### src/rtl/irq_encoder_148_pkg.sv
// ============================================================================
// irq_pkg : shared constants, FSM encoding and helpers for irq_encoder_148
// Revision: 1.0
// ============================================================================
`default_nettype none

package irq_pkg;

   localparam int IRQ_LINES = 8;
   localparam int IRQ_VEC_W = 3;

   typedef enum logic [1:0] {
      IDLE    = 2'd0,
      PRESENT = 2'd1,
      HOLD    = 2'd2
   } irq_state_e;

   function automatic logic [IRQ_LINES-1:0] vec_onehot(input logic [IRQ_VEC_W-1:0] v);
      logic [IRQ_LINES-1:0] oh;
      oh    = '0;
      oh[v] = 1'b1;
      return oh;
   endfunction

endpackage : irq_pkg

`default_nettype wire

### src/rtl/irq_encoder_148_prio.sv
// ============================================================================
// prio_enc_8 : combinational 8->3 priority encoder, highest set index wins
// Revision: 1.0
// ============================================================================
`default_nettype none

module prio_enc_8
   import irq_pkg::*;
(
   input  logic [IRQ_LINES-1:0] lines,
   output logic                 any,
   output logic [IRQ_VEC_W-1:0] idx
);

   always_comb begin
      any = |lines;
      idx = '0;
      // Ascending scan so the highest set line overwrites lower ones.
      for (int i = 0; i < IRQ_LINES; i++) begin
         if (lines[i]) idx = IRQ_VEC_W'(i);
      end
   end

endmodule : prio_enc_8

`default_nettype wire

### src/rtl/irq_encoder_148.sv
// ============================================================================
// irq_encoder_148 : synchronised, masked, priority-encoded interrupt requests
// under a req/ack handshake. Optional mask register: IRQ_ENCODER_148_MASK_EN.
// Revision: 1.0
// ============================================================================
`default_nettype none

module irq_encoder_148
   import irq_pkg::*;
#(
   parameter int SYNC_STAGES = 2
)(
   input  logic                 clk,
   input  logic                 reset,
   input  logic [IRQ_LINES-1:0] nirq,
   input  logic                 ei,
   input  logic                 mask_we,
   input  logic [IRQ_LINES-1:0] mask_d,
   input  logic                 ack,
   output logic                 req,
   output logic [IRQ_VEC_W-1:0] vec,
   output logic [IRQ_LINES-1:0] pending,
   output logic [IRQ_LINES-1:0] mask
);

   logic [SYNC_STAGES-1:0][IRQ_LINES-1:0] sync_q, sync_d;
   logic [IRQ_LINES-1:0] prev_q, prev_d;
   logic [IRQ_LINES-1:0] pending_q, pending_d;
   logic [IRQ_LINES-1:0] mask_reg_q;
   logic [IRQ_LINES-1:0] fall, clr, eligible;
   logic [IRQ_VEC_W-1:0] vec_q, vec_d, enc_idx;
   logic                 req_q, req_d, enc_any;
   irq_state_e           state_q, state_d;

   always_comb begin
      sync_d    = sync_q;
      sync_d[0] = nirq;
      for (int k = 1; k < SYNC_STAGES; k++) begin
         sync_d[k] = sync_q[k-1];
      end
   end

   // Falling edge of the synchronised line; a line held low requests once.
   assign prev_d = sync_q[SYNC_STAGES-1];
   assign fall   = prev_q & ~sync_q[SYNC_STAGES-1];

`ifdef IRQ_ENCODER_148_MASK_EN
   logic [IRQ_LINES-1:0] mask_reg_d;

   always_comb begin
      mask_reg_d = mask_reg_q;
      if (mask_we) mask_reg_d = mask_d;
   end

   always_ff @(posedge clk) begin
      if (reset) mask_reg_q <= '1;
      else       mask_reg_q <= mask_reg_d;
   end
`else
   logic unused_mask_in;

   assign mask_reg_q     = '1;
   assign unused_mask_in = ^{mask_we, mask_d};
`endif

   assign eligible = pending_q & mask_reg_q;

   prio_enc_8 u_prio (
      .lines (eligible),
      .any   (enc_any),
      .idx   (enc_idx)
   );

   always_comb begin
      state_d = state_q;
      req_d   = req_q;
      vec_d   = vec_q;
      clr     = '0;
      case (state_q)
         IDLE: begin
            if (ei && enc_any) begin
               vec_d   = enc_idx;
               req_d   = 1'b1;
               state_d = PRESENT;
            end
         end
         PRESENT: begin
            if (ack) begin
               clr     = vec_onehot(vec_q);
               req_d   = 1'b0;
               state_d = HOLD;
            end
         end
         HOLD: begin
            req_d   = 1'b0;
            state_d = IDLE;
         end
         default: begin
            req_d   = 1'b0;
            state_d = IDLE;
         end
      endcase
   end

   // A new edge on the line being acknowledged keeps it pending.
   assign pending_d = (pending_q & ~clr) | fall;

   always_ff @(posedge clk) begin
      if (reset) begin
         sync_q    <= '1;
         prev_q    <= '1;
         pending_q <= '0;
         vec_q     <= '0;
         req_q     <= 1'b0;
         state_q   <= IDLE;
      end else begin
         sync_q    <= sync_d;
         prev_q    <= prev_d;
         pending_q <= pending_d;
         vec_q     <= vec_d;
         req_q     <= req_d;
         state_q   <= state_d;
      end
   end

   assign req     = req_q;
   assign vec     = vec_q;
   assign pending = pending_q;
   assign mask    = mask_reg_q;

endmodule : irq_encoder_148

`default_nettype wire

### config.mk
export PLATFORM = ihp-sg13g2
export DESIGN_NAME = irq_encoder_148
export DESIGN_NICKNAME = d
export VERILOG_FILES = /design/src/rtl/irq_encoder_148_pkg.sv /design/src/rtl/irq_encoder_148_prio.sv /design/src/rtl/irq_encoder_148.sv
export SDC_FILE = /design/constraint.sdc
export NUM_CORES = 1
export LEC_CHECK = 0
export BUFFER_PORTS_ARGS = -buffer_cell sg13g2_buf_4
export CORE_MARGIN = 20
export CORE_UTILIZATION = 45
export CTS_CLUSTER_SIZE = 4
export DETAILED_ROUTE_END_ITERATION = 8
export PLACE_DENSITY = 0.71
export SLEW_MARGIN = 20
export SYNTH_ARGS = -nofsm -noshare
export SYNTH_HDL_FRONTEND = slang
export SYNTH_HIERARCHICAL = 1
export SYNTH_SLANG_ARGS = --single-unit
export TNS_END_PERCENT = 100
### constraint.sdc
create_clock -name clk -period 2.4 [get_ports clk]
set_clock_uncertainty 0.1 [all_clocks]
set_input_delay 0.48 -clock clk [delete_from_list [all_inputs] [get_ports clk]]
set_output_delay 0.48 -clock clk [all_outputs]
set_load 0.02 [all_outputs]
; ---- Word level (Yosys, flattened, before mapping)
; Index checks and enable logic that the tools add are counted.
[totals]
output_inout_bits = 20
reg_bits = 38
[op_classes]
n_eq_ne = 3
bitwise = 5
reduce_logical = 6
order_cmp = 2
mux = 17
[ops]
columns = op, count
row1 = AND 8 bit, 2
row2 = two-way mux 8 bit, 2
row3 = NOT 8 bit, 2
row4 = two-way mux 3 bit, 4
row5 = two-way mux 2 bit, 4
row6 = bitwise OR 8 bit, 1
row7 = OR reduction 8 bit, 1
row8 = < comparator 3 x 4 -> 1 bit (second input constant), 1
row9 = two-way mux 1 bit, 4
row10 = != test 2 bit (second input constant), 2
row11 = one-hot mux 2 bit (2 select lines), 1
row12 = AND reduction 2 bit, 2
row13 = demux 1 bit (select 3 bit), 1
row14 = >= comparator 3 x 1 -> 1 bit (second input constant), 1
row15 = == test 2 x 1 -> 1 bit (second input constant), 1
row16 = logical AND 1 bit, 2
row17 = zero test 2 bit, 1
row18 = one-hot mux 1 bit (2 select lines), 1

; ---- Depth between registers and ports, before layout
; Gate-level depths: netlist of run 1.
[logic_depth]
depth_word = 9
mapped_depth = 5
depth_no_buf = 5

; ---- Cells and area by module
; The synthesis of run 1 kept the hierarchy.
[by_module_without_submodules]
columns = mod, instances, cells_per_inst, seq_area_each_um2, area_each_um2
row1 = irq_encoder_148, 1, 130, 1812.6, 2663.5
row2 = prio_enc_8, 1, 12, 0.0, 114.3

; ---- Worst setup path before layout of run 1
; OpenSTA, ideal clock, no wires.
[synth_timing]
path_type = input to register
from = input reset
to = register vec_q[1] (netlist: vec[1])
t_arrival_ps = 803
cell_stages = 4
setup_time_ps = 122
path_slack_ps = 1375
required_ps = 2178
path_cell_list = buf_2 -> buf_4 -> nor2b_1 -> mux2_1
[synth_lines]
columns = item, line
row1 = "start, declared", irq_encoder_148.sv:14  ; input logic reset,
row2 = "end signal, assigned", irq_encoder_148.sv:120  ; vec_q <= vec_d;
row3 = "end, declared", irq_encoder_148.sv:31  ; logic [IRQ_VEC_W-1:0] vec_q, vec_d, enc_idx;

; ---- Worst setup path in the final report of run 1
[layout_timing]
from = register vec_q[1] (netlist: vec[1])
to = output vec[1]
[layout_lines]
columns = item, line
row1 = "end, declared", irq_encoder_148.sv:21  ; output logic [IRQ_VEC_W-1:0] vec,
; No word-level cell between the ends.

==> results of run 1 <==
==> state kept, by name (all words and copies together) (netlist names) <==
name,flops
pending,8
prev_d,8
prev_q,8
state_q,2
sync_d,8
vec,3
==> synthesized netlist by cell type <==
cell	instances	share of area [%]
a21oi_1	11	3.6
and3_2	1	0.46
buf_1	8	2.1
buf_2	3	0.98
buf_4	1	0.52
dfrbpq_1	37	65
inv_1	3	0.59
inv_2	1	0.26
mux2_1	3	2.0
nand2_1	1	0.26
nand2b_1	4	1.3
nand3_1	1	0.33
nand3b_1	1	0.46
nor2_1	9	2.4
nor2_2	3	1.2
nor2b_1	14	4.6
nor3_1	3	0.98
nor4_1	1	0.39
o21ai_1	9	2.9
or2_1	24	7.8
or2_2	1	0.39
or3_2	1	0.52
or4_1	1	0.52
tiehi	1	0.26
==> kinds of logic after synthesis <==
logic type             synth area share, %
AO/OA/AOI/OAI                         6.53
AND/OR/NAND/NOR                       21.6
other                                0.261
flip-flops                            65.3
buffers and inverters                 4.44
multiplexers                          1.96
==> per-layer routing <==
layer	vias to the layer above	GRT usage (%)	part of all wire, %
Metal1	579	-	-
Metal2	409	12.1	56
Metal3	10	6.32	42
Metal4	0	0	1.4
Metal5	-	0	0
==> worst max path at each step <==
stage | start | endpoint | depth (start not counted)
final | vec[1]$_SDFFE_PP0P_ | vec[1] | 1
after global routing | vec[1]$_SDFFE_PP0P_ | vec[1] | 1
after CTS | vec[1]$_SDFFE_PP0P_ | vec[1] | 1
after global placement | reset | sync_d[11]$_SDFF_PP1_ | 4
after detailed placement | reset | sync_d[9]$_SDFF_PP1_ | 4
after floorplan | reset | vec[1]$_SDFFE_PP0P_ | 4
==> power groups by stage <==
| stage | Combinational [mW] | Sequential [mW] | Clock, mW |
|---|---|---|---|
| after floorplan | 0.0602 | 0.849 | 0 |
| after global placement | 0.0936 | 0.846 | 0 |
| after global routing | 0.106 | 0.840 | 0.312 |
| final | 0.0969 | 0.838 | 0.277 |
| after detailed placement | 0.0957 | 0.847 | 0 |
| after CTS | 0.0961 | 0.838 | 0.289 |
==> cell type report <==
cell class	count	area (µm²)	area share (%)
flip-flops and latches	37	1810	51.7
tie cells	45	327	9.31
clock buffers	9	131	3.72
inverters	4	23.6	0.673
repair buffers	27	363	10.3
multi-input cells	88	835	23.8
clock inverters	3	16.3	0.466
==> run metrics, run 1 <==
most common cell after layout, fill and taps aside tiehi; fin area 3510 µm²; worst path cell trace buf_4; Post-CTS Setup Bufs 0; pins over their fanout limit 0; vias 998; Worst Path Buf+Inv 1; Min-Delay Path Class flip-flop to flip-flop; Num CTS Buffers 9; TNS Setup 0 ns; hold buffers post-CTS 0; latest clock arrival within the worst-skew pair 0.22 ns; internal reg-to-reg setup slack 1.35 ns; FF-to-FF End vec[2]$_SDFFE_PP0P_; number of fill cells 320; Pleak 169 nW; post-route ant nets 0; crit share post-route 51.3%; Setup WS post-layout 1.17 ns; Internal 1.02 mW; Critical Path Slowest Stage Cell dfrbpq_1; Die X 119 µm; Metal4 wire length 57 µm; Setup-failing EPs final 0; Clk pwr share 22.9%; Tot GR Track Use 4.41%; status complete, no violations; FF-to-FF path depth 4; global-route wire length before repair 6440 µm; Layout area overhead 26.3%; port buffer count 23; hpwl dp 3140 µm; final core occ 59.3%; # IOs 41; Syn Std Cell Area 2780 µm²; Syn Inst Count 142; # clock sinks 37; Worst Setup End Kind output pin; Metal3 WL 1720 µm; Hold Path Stages 1; Final Instance Count excl. Fillers 213; R2R Path Start pending[2]$_SDFF_PP0_; vias per cell 4.69; WL final 4070 µm; Warnings, synthesis 4; Yosys reg bits 37; core footprint 5910 µm²; largest net degree at the start of global routing 9; delay-heaviest family, CP flip-flops; fin nets 233; Slew Limit Headroom 91.4%; Max Transition Viols Final 0; total chip power 1.21 mW; TritonRoute pass-1 iters 4; hold wc startpoint sync_d[10]$_SDFF_PP1_; P_sw 0.197 mW; number of placed cells counting well taps 201; WHS Endpoint prev_d[2]$_SDFF_PP1_; Comb pwr share 8.0%; final hold viol count 0; Area after DPL 3360 µm²; peak supply drop 3.25 mV; vias in the first global route 1039; Cell variety after synth 24; clock buffer depth 2; row cnt 20; Tmin final 1.23 ns; root buffer cell buf_4; 1st-iter DRT viols 31; RSZ-0062 raised after global routing false; htree depth 3; Die Area 14100 µm²; drt drc 0; worst endpoint required time 1.82 ns; CP max stage delay 0.27 ns; most frequent cells in the layout 45 x tiehi, 37 x dfrbpq_1, 32 x buf_4; worst slack at placement 1.18 ns; register share of total power 69.1%; Mean Syn Cell Area 19.6 µm²; WHS 0.184 ns; gpl congestion 0.536; Tap Cells 0; crit start category flip-flop; sw frac 16.2%; Starting Density 47.0%; initial antenna violation count 0; post-CTS sizing 0; GR Overflow Total 0; Metal2 WL 2290 µm; CTS tree done; CTS clock-pin slew for the worst setup and hold paths 0.04 ns; WS Path Type flip-flop to output pin; # Max-Cap Violations 0; layout cell share with drive strength beyond 1 18.3%; Max Clk Rate 811 MHz; Worst Max-Slew Pin Slew 0.216 ns; fraction of the yosys area taken by sequential cells 65.3%; Antenna Diode Count 0; PD cells 346 nW/µm²; Worst Path Arrival 0.65 ns; drt wl/cell 19.1 µm; Crit Path Max Fanout 7; chip height 119 µm
(Power assumes the default switching activity.)
==> inputs of run 2 (changes only) <==
--- a/config.mk
+++ b/config.mk
@@ -10,7 +10,7 @@
 export CORE_UTILIZATION = 45
 export CTS_CLUSTER_SIZE = 4
 export DETAILED_ROUTE_END_ITERATION = 8
-export PLACE_DENSITY = 0.71
+export PLACE_DENSITY = 0.73
 export SLEW_MARGIN = 20
 export SYNTH_ARGS = -nofsm -noshare
 export SYNTH_HDL_FRONTEND = slang
==> constraint.sdc (replaced) <==
create_clock -name clk -period 1.1 [get_ports clk]
set_clock_uncertainty 0.1 [all_clocks]
set_input_delay 0.22 -clock clk [delete_from_list [all_inputs] [get_ports clk]]
set_output_delay 0.22 -clock clk [all_outputs]
set_load 0.02 [all_outputs]
==> run 2 against run 1 <==
Effect of this change: clock-buffer cell count unchanged; non-clock buffer count increased by 4; final area increased by 1.1%; critical path type is now flip-flop to flip-flop; largest power group unchanged.
==> run metrics, run 2 (synthesized netlist as in run 1, its figures left out) <==
largest net degree at the start of global routing 9; P_sw 0.420 mW; Comb pwr share 8.4%; Clk pwr share 22.4%; Max Transition Viols Final 0; Tmin final 1.05 ns; Internal 2.22 mW; Slew Limit Headroom 93.1%; Tot GR Track Use 4.54%; Starting Density 47.0%; global-route wire length before repair 6730 µm; most common cell after layout, fill and taps aside tiehi; WL final 4170 µm; register share of total power 69.2%; # Max-Cap Violations 0; initial antenna violation count 0; CTS tree done; number of fill cells 315; status complete, no violations; hpwl dp 3350 µm; Max Clk Rate 955 MHz; CP max stage delay 0.21 ns; gpl congestion 0.523; Metal3 global-route usage 6.86%; worst endpoint required time 1.10 ns; clock buffer depth 2; worst path cell trace or4_1 > nand2b_1 > and3_2 > mux2_1; Layout area overhead 27.7%; row cnt 20; layout cell share with drive strength beyond 1 18.4%; TritonRoute pass-1 iters 3; most frequent cells in the layout 45 x tiehi, 37 x dfrbpq_1, 32 x buf_4; Die X 119 µm; peak supply drop 6.74 mV; Min-Delay Path Class primary input to flip-flop; latest clock arrival within the worst-skew pair 0.22 ns; vias in the first global route 1094; Pleak 168 nW; 1st-iter DRT viols 40; Worst Path Arrival 1.04 ns; Metal4 wire length 7 µm; Final Instance Count excl. Fillers 217; # clock sinks 37; Post-CTS Setup Bufs 0; crit share post-route 95.2%; Die Area 14100 µm²; Crit Path Max Fanout 5; Metal2 WL 2420 µm; delay-heaviest family, CP simple AND/OR/NAND/NOR gates; port buffer count 23; Worst Max-Slew Pin Slew 0.173 ns; number of placed cells counting well taps 205; Metal2 usage 12.0%; hold buffers post-CTS 0; root buffer cell buf_4; core footprint 5910 µm²; TNS Setup 0 ns; # IOs 41; final hold viol count 0; RSZ-0062 raised after global routing false; Worst Setup End Kind flip-flop; Metal4 capacity usage during global routing 0%; post-CTS sizing 1; PD cells 744 nW/µm²; vias 980; Setup-failing EPs final 0; pins over their fanout limit 0; Num CTS Buffers 9; drt wl/cell 19.2 µm; busiest grt layer Metal2; Worst Path Buf+Inv 0; WS Path Type flip-flop to flip-flop; Tap Cells 0; GR Overflow Total 0; htree depth 3; chip height 119 µm; post-route ant nets 0; fin nets 237; crit start category flip-flop; Metal3 WL 1750 µm; sw frac 15.9%; vias per cell 4.52; drt drc 0; Critical Path Slowest Stage Cell dfrbpq_1; CTS clock-pin slew for the worst setup and hold paths 0.04 ns; Antenna Diode Count 0
run 2: cell types whose count changed in the layout (fill, tap and decap cells not counted):
cell    delta
buf_1      +4
nor4_1     -1
nor4_2     +1
run 2: final cells by class:
class / instances / area, µm² / area share (%)
sequential: 37 / 1810 / 51.1
multi-input combinational: 88 / 846 / 23.8
timing repair buffer: 31 / 392 / 11.0
tie: 45 / 327 / 9.21
clock buffer: 9 / 131 / 3.68
inverter: 4 / 23.6 / 0.665
clock inverter: 3 / 16.3 / 0.460
run 2: power by group through the flow:
| stage | Sequential, mW | Clock (mW) | Combinational, mW |
|---|---|---|---|
| detailed placement | 1.84 | 0 | 0.218 |
| floorplan | 1.85 | 0 | 0.131 |
| CTS | 1.83 | 0.616 | 0.220 |
| global route | 1.83 | 0.657 | 0.245 |
| finish | 1.83 | 0.592 | 0.220 |
| global placement | 1.84 | 0 | 0.212 |
run 2: per-layer routing:
layer / part of all wire [%] / vias to the layer above
Metal1: - / 588
Metal2: 58 / 386
Metal3: 42 / 6
Metal4: 0.17 / 0
Metal5: 0 / -
run 2: metrics by stage:
stage / utilization, % / setup WS, ns / cell area, µm² / power [mW] / hold WS (ns)
after floorplan: - / 0.0929 / 3100 / 1.98 / 0.166
after CTS: 60.0 / 0.0477 / 3550 / 2.66 / 0.0499
after detailed placement: 57.3 / 0.0151 / 3390 / 2.06 / 0.170
after global routing: 60.0 / 0.0122 / 3550 / 2.73 / 0.0486
after global placement: 57.3 / 0.0936 / 3390 / 2.05 / 0.167
final: 60.0 / 0.0528 / 3550 / 2.64 / 0.0543
run 2: final timing paths:
path,start,end,slack [ns],cells past startpoint
min,reset,state_q[0]$_SDFFE_PP0P_,0.05,2
max,pending[4]$_SDFF_PP0_,vec[1]$_SDFFE_PP0P_,0.05,4
min reg2reg,sync_d[11]$_SDFF_PP1_,prev_d[3]$_SDFF_PP1_,0.18,1
max reg2reg,pending[4]$_SDFF_PP0_,vec[1]$_SDFFE_PP0P_,0.05,4
==> inputs of run 3 (changes only) <==
--- a/config.mk
+++ b/config.mk
@@ -6,11 +6,13 @@
 export NUM_CORES = 1
 export LEC_CHECK = 0
 export BUFFER_PORTS_ARGS = -buffer_cell sg13g2_buf_4
+export CELL_PAD_IN_SITES_DETAIL_PLACEMENT = 1
+export CELL_PAD_IN_SITES_GLOBAL_PLACEMENT = 1
 export CORE_MARGIN = 20
-export CORE_UTILIZATION = 45
+export CORE_UTILIZATION = 38
 export CTS_CLUSTER_SIZE = 4
 export DETAILED_ROUTE_END_ITERATION = 8
-export PLACE_DENSITY = 0.73
+export PLACE_DENSITY_LB_ADDON = 0.1
 export SLEW_MARGIN = 20
 export SYNTH_ARGS = -nofsm -noshare
 export SYNTH_HDL_FRONTEND = slang
==> run 3 against run 2 <==
Effect of this change: critical endpoint is now vec[0]$_SDFFE_PP0P_; critical path type unchanged; sequential power is essentially flat; fmax is 3.7% higher; register-to-register slack improved by 0.04 ns; die area grew 12%; flip-flop and latch count stayed put; largest power group unchanged.
==> run metrics, run 3 (synthesized netlist as in run 1, its figures left out) <==
status complete, no violations; Worst Max-Slew Pin Slew 0.165 ns; hpwl dp 3720 µm; core footprint 6740 µm²; crit start category flip-flop; PD cells 745 nW/µm²; TritonRoute pass-1 iters 4; crit share post-route 91.8%; Worst Setup End Kind flip-flop; most common cell after layout, fill and taps aside tiehi; P_sw 0.432 mW; final core occ 52.8%; Final Instance Count excl. Fillers 218; Metal4 wire length 19 µm; worst slack at placement 0.0976 ns; sw frac 16.3%; row cnt 21; layout cell share with drive strength beyond 1 18.3%; Antenna Diode Count 0; hold buffers post-CTS 0; Num CTS Buffers 9; WS Path Type flip-flop to flip-flop; Worst Path Arrival 1.01 ns; Layout area overhead 28.2%; RSZ-0062 raised after global routing false; CTS tree done; Setup-failing EPs final 0; port buffer count 23; Metal3 WL 1860 µm; post-route ant nets 0; Starting Density 41.2%; Pleak 198 nW; # clock sinks 37; peak supply drop 4.54 mV; clock buffer depth 2; GR Overflow Total 0; Tot GR Track Use 4.60%; htree depth 3; Min-Delay Path Class primary input to flip-flop; Internal 2.22 mW; register share of total power 68.8%; CTS clock-pin slew for the worst setup and hold paths 0.04 ns; vias in the first global route 1116; vias per cell 4.62; Post-CTS Setup Bufs 0; Comb pwr share 8.6%; TNS Setup 0 ns; top layer in use Metal4; global-route wire length before repair 7550 µm; pins over their fanout limit 0; drt drc 0; most frequent cells in the layout 45 x tiehi, 37 x dfrbpq_1, 32 x buf_4; Max Transition Viols Final 0; gpl congestion 0.556; initial antenna violation count 0; final hold viol count 0; Metal2 WL 2810 µm; chip height 126 µm; total chip power 2.65 mW; Tmin final 1.01 ns; fin nets 238; drt wl/cell 21.5 µm; Max Clk Rate 991 MHz; # IOs 41; worst endpoint required time 1.11 ns; Slew Limit Headroom 93.4%; # Max-Cap Violations 0; root buffer cell buf_4; Crit Path Max Fanout 5; WL final 4700 µm; number of placed cells counting well taps 206; Die Area 15800 µm²; Clk pwr share 22.6%; 1st-iter DRT viols 26; vias 1007; Tap Cells 0; largest net degree at the start of global routing 9; post-CTS sizing 0; number of fill cells 450; Die X 126 µm; Setup WS post-layout 0.0905 ns; latest clock arrival within the worst-skew pair 0.22 ns
## run 3: path summary, 6_finish.rpt
check,start,end,slack (ns),cells after the start
max,pending[3]$_SDFF_PP0_,vec[0]$_SDFFE_PP0P_,0.09,4
min,reset,state_q[0]$_SDFFE_PP0P_,0.06,2
min reg2reg,sync_d[15]$_SDFF_PP1_,prev_d[7]$_SDFF_PP1_,0.18,1
max reg2reg,pending[3]$_SDFF_PP0_,vec[0]$_SDFFE_PP0P_,0.09,4
## run 3: worst max-delay path: stages (launching register included)
cell,delay (ns)
dfrbpq_1,0.22
nor4_1,0.19
nand2b_1,0.12
and3_2,0.13
mux2_1,0.13
## run 3: area by class of cell
type                            count  area (µm²)  share of cell area (%)
Sequential cell                    37        1810                    50.9
Multi-Input combinational cell     88         835                    23.4
Timing Repair Buffer               32         415                    11.7
Tie cell                           45         327                    9.17
Clock buffer                        9         131                    3.67
Inverter                            4        23.6                   0.663
Clock inverter                      3        16.3                   0.459
## run 3: metrics by stage
stage / area (µm²) / hold slack (ns)
2_1_floorplan: 3100 / 0.166
3_3_place_gp: 3410 / 0.169
3_5_place_dp: 3410 / 0.172
4_1_cts: 3560 / 0.0517
5_1_grt: 3560 / 0.0416
6_report: 3560 / 0.0580
## run 3: per-layer routing
layer	vias up	global-route usage [%]
Metal2	412	12.9
Metal3	2	6.35
Metal5	-	0
Metal1	593	-
Metal4	0	0
## run 3: power by group through the flow
stage                     clock network [mW]  logic, mW  registers [mW]
after floorplan                            0      0.131            1.85
final                                  0.600      0.227            1.83
after global placement                     0      0.218            1.84
after detailed placement                   0      0.225            1.84
after CTS                              0.623      0.227            1.83
after global routing                   0.669      0.252            1.83
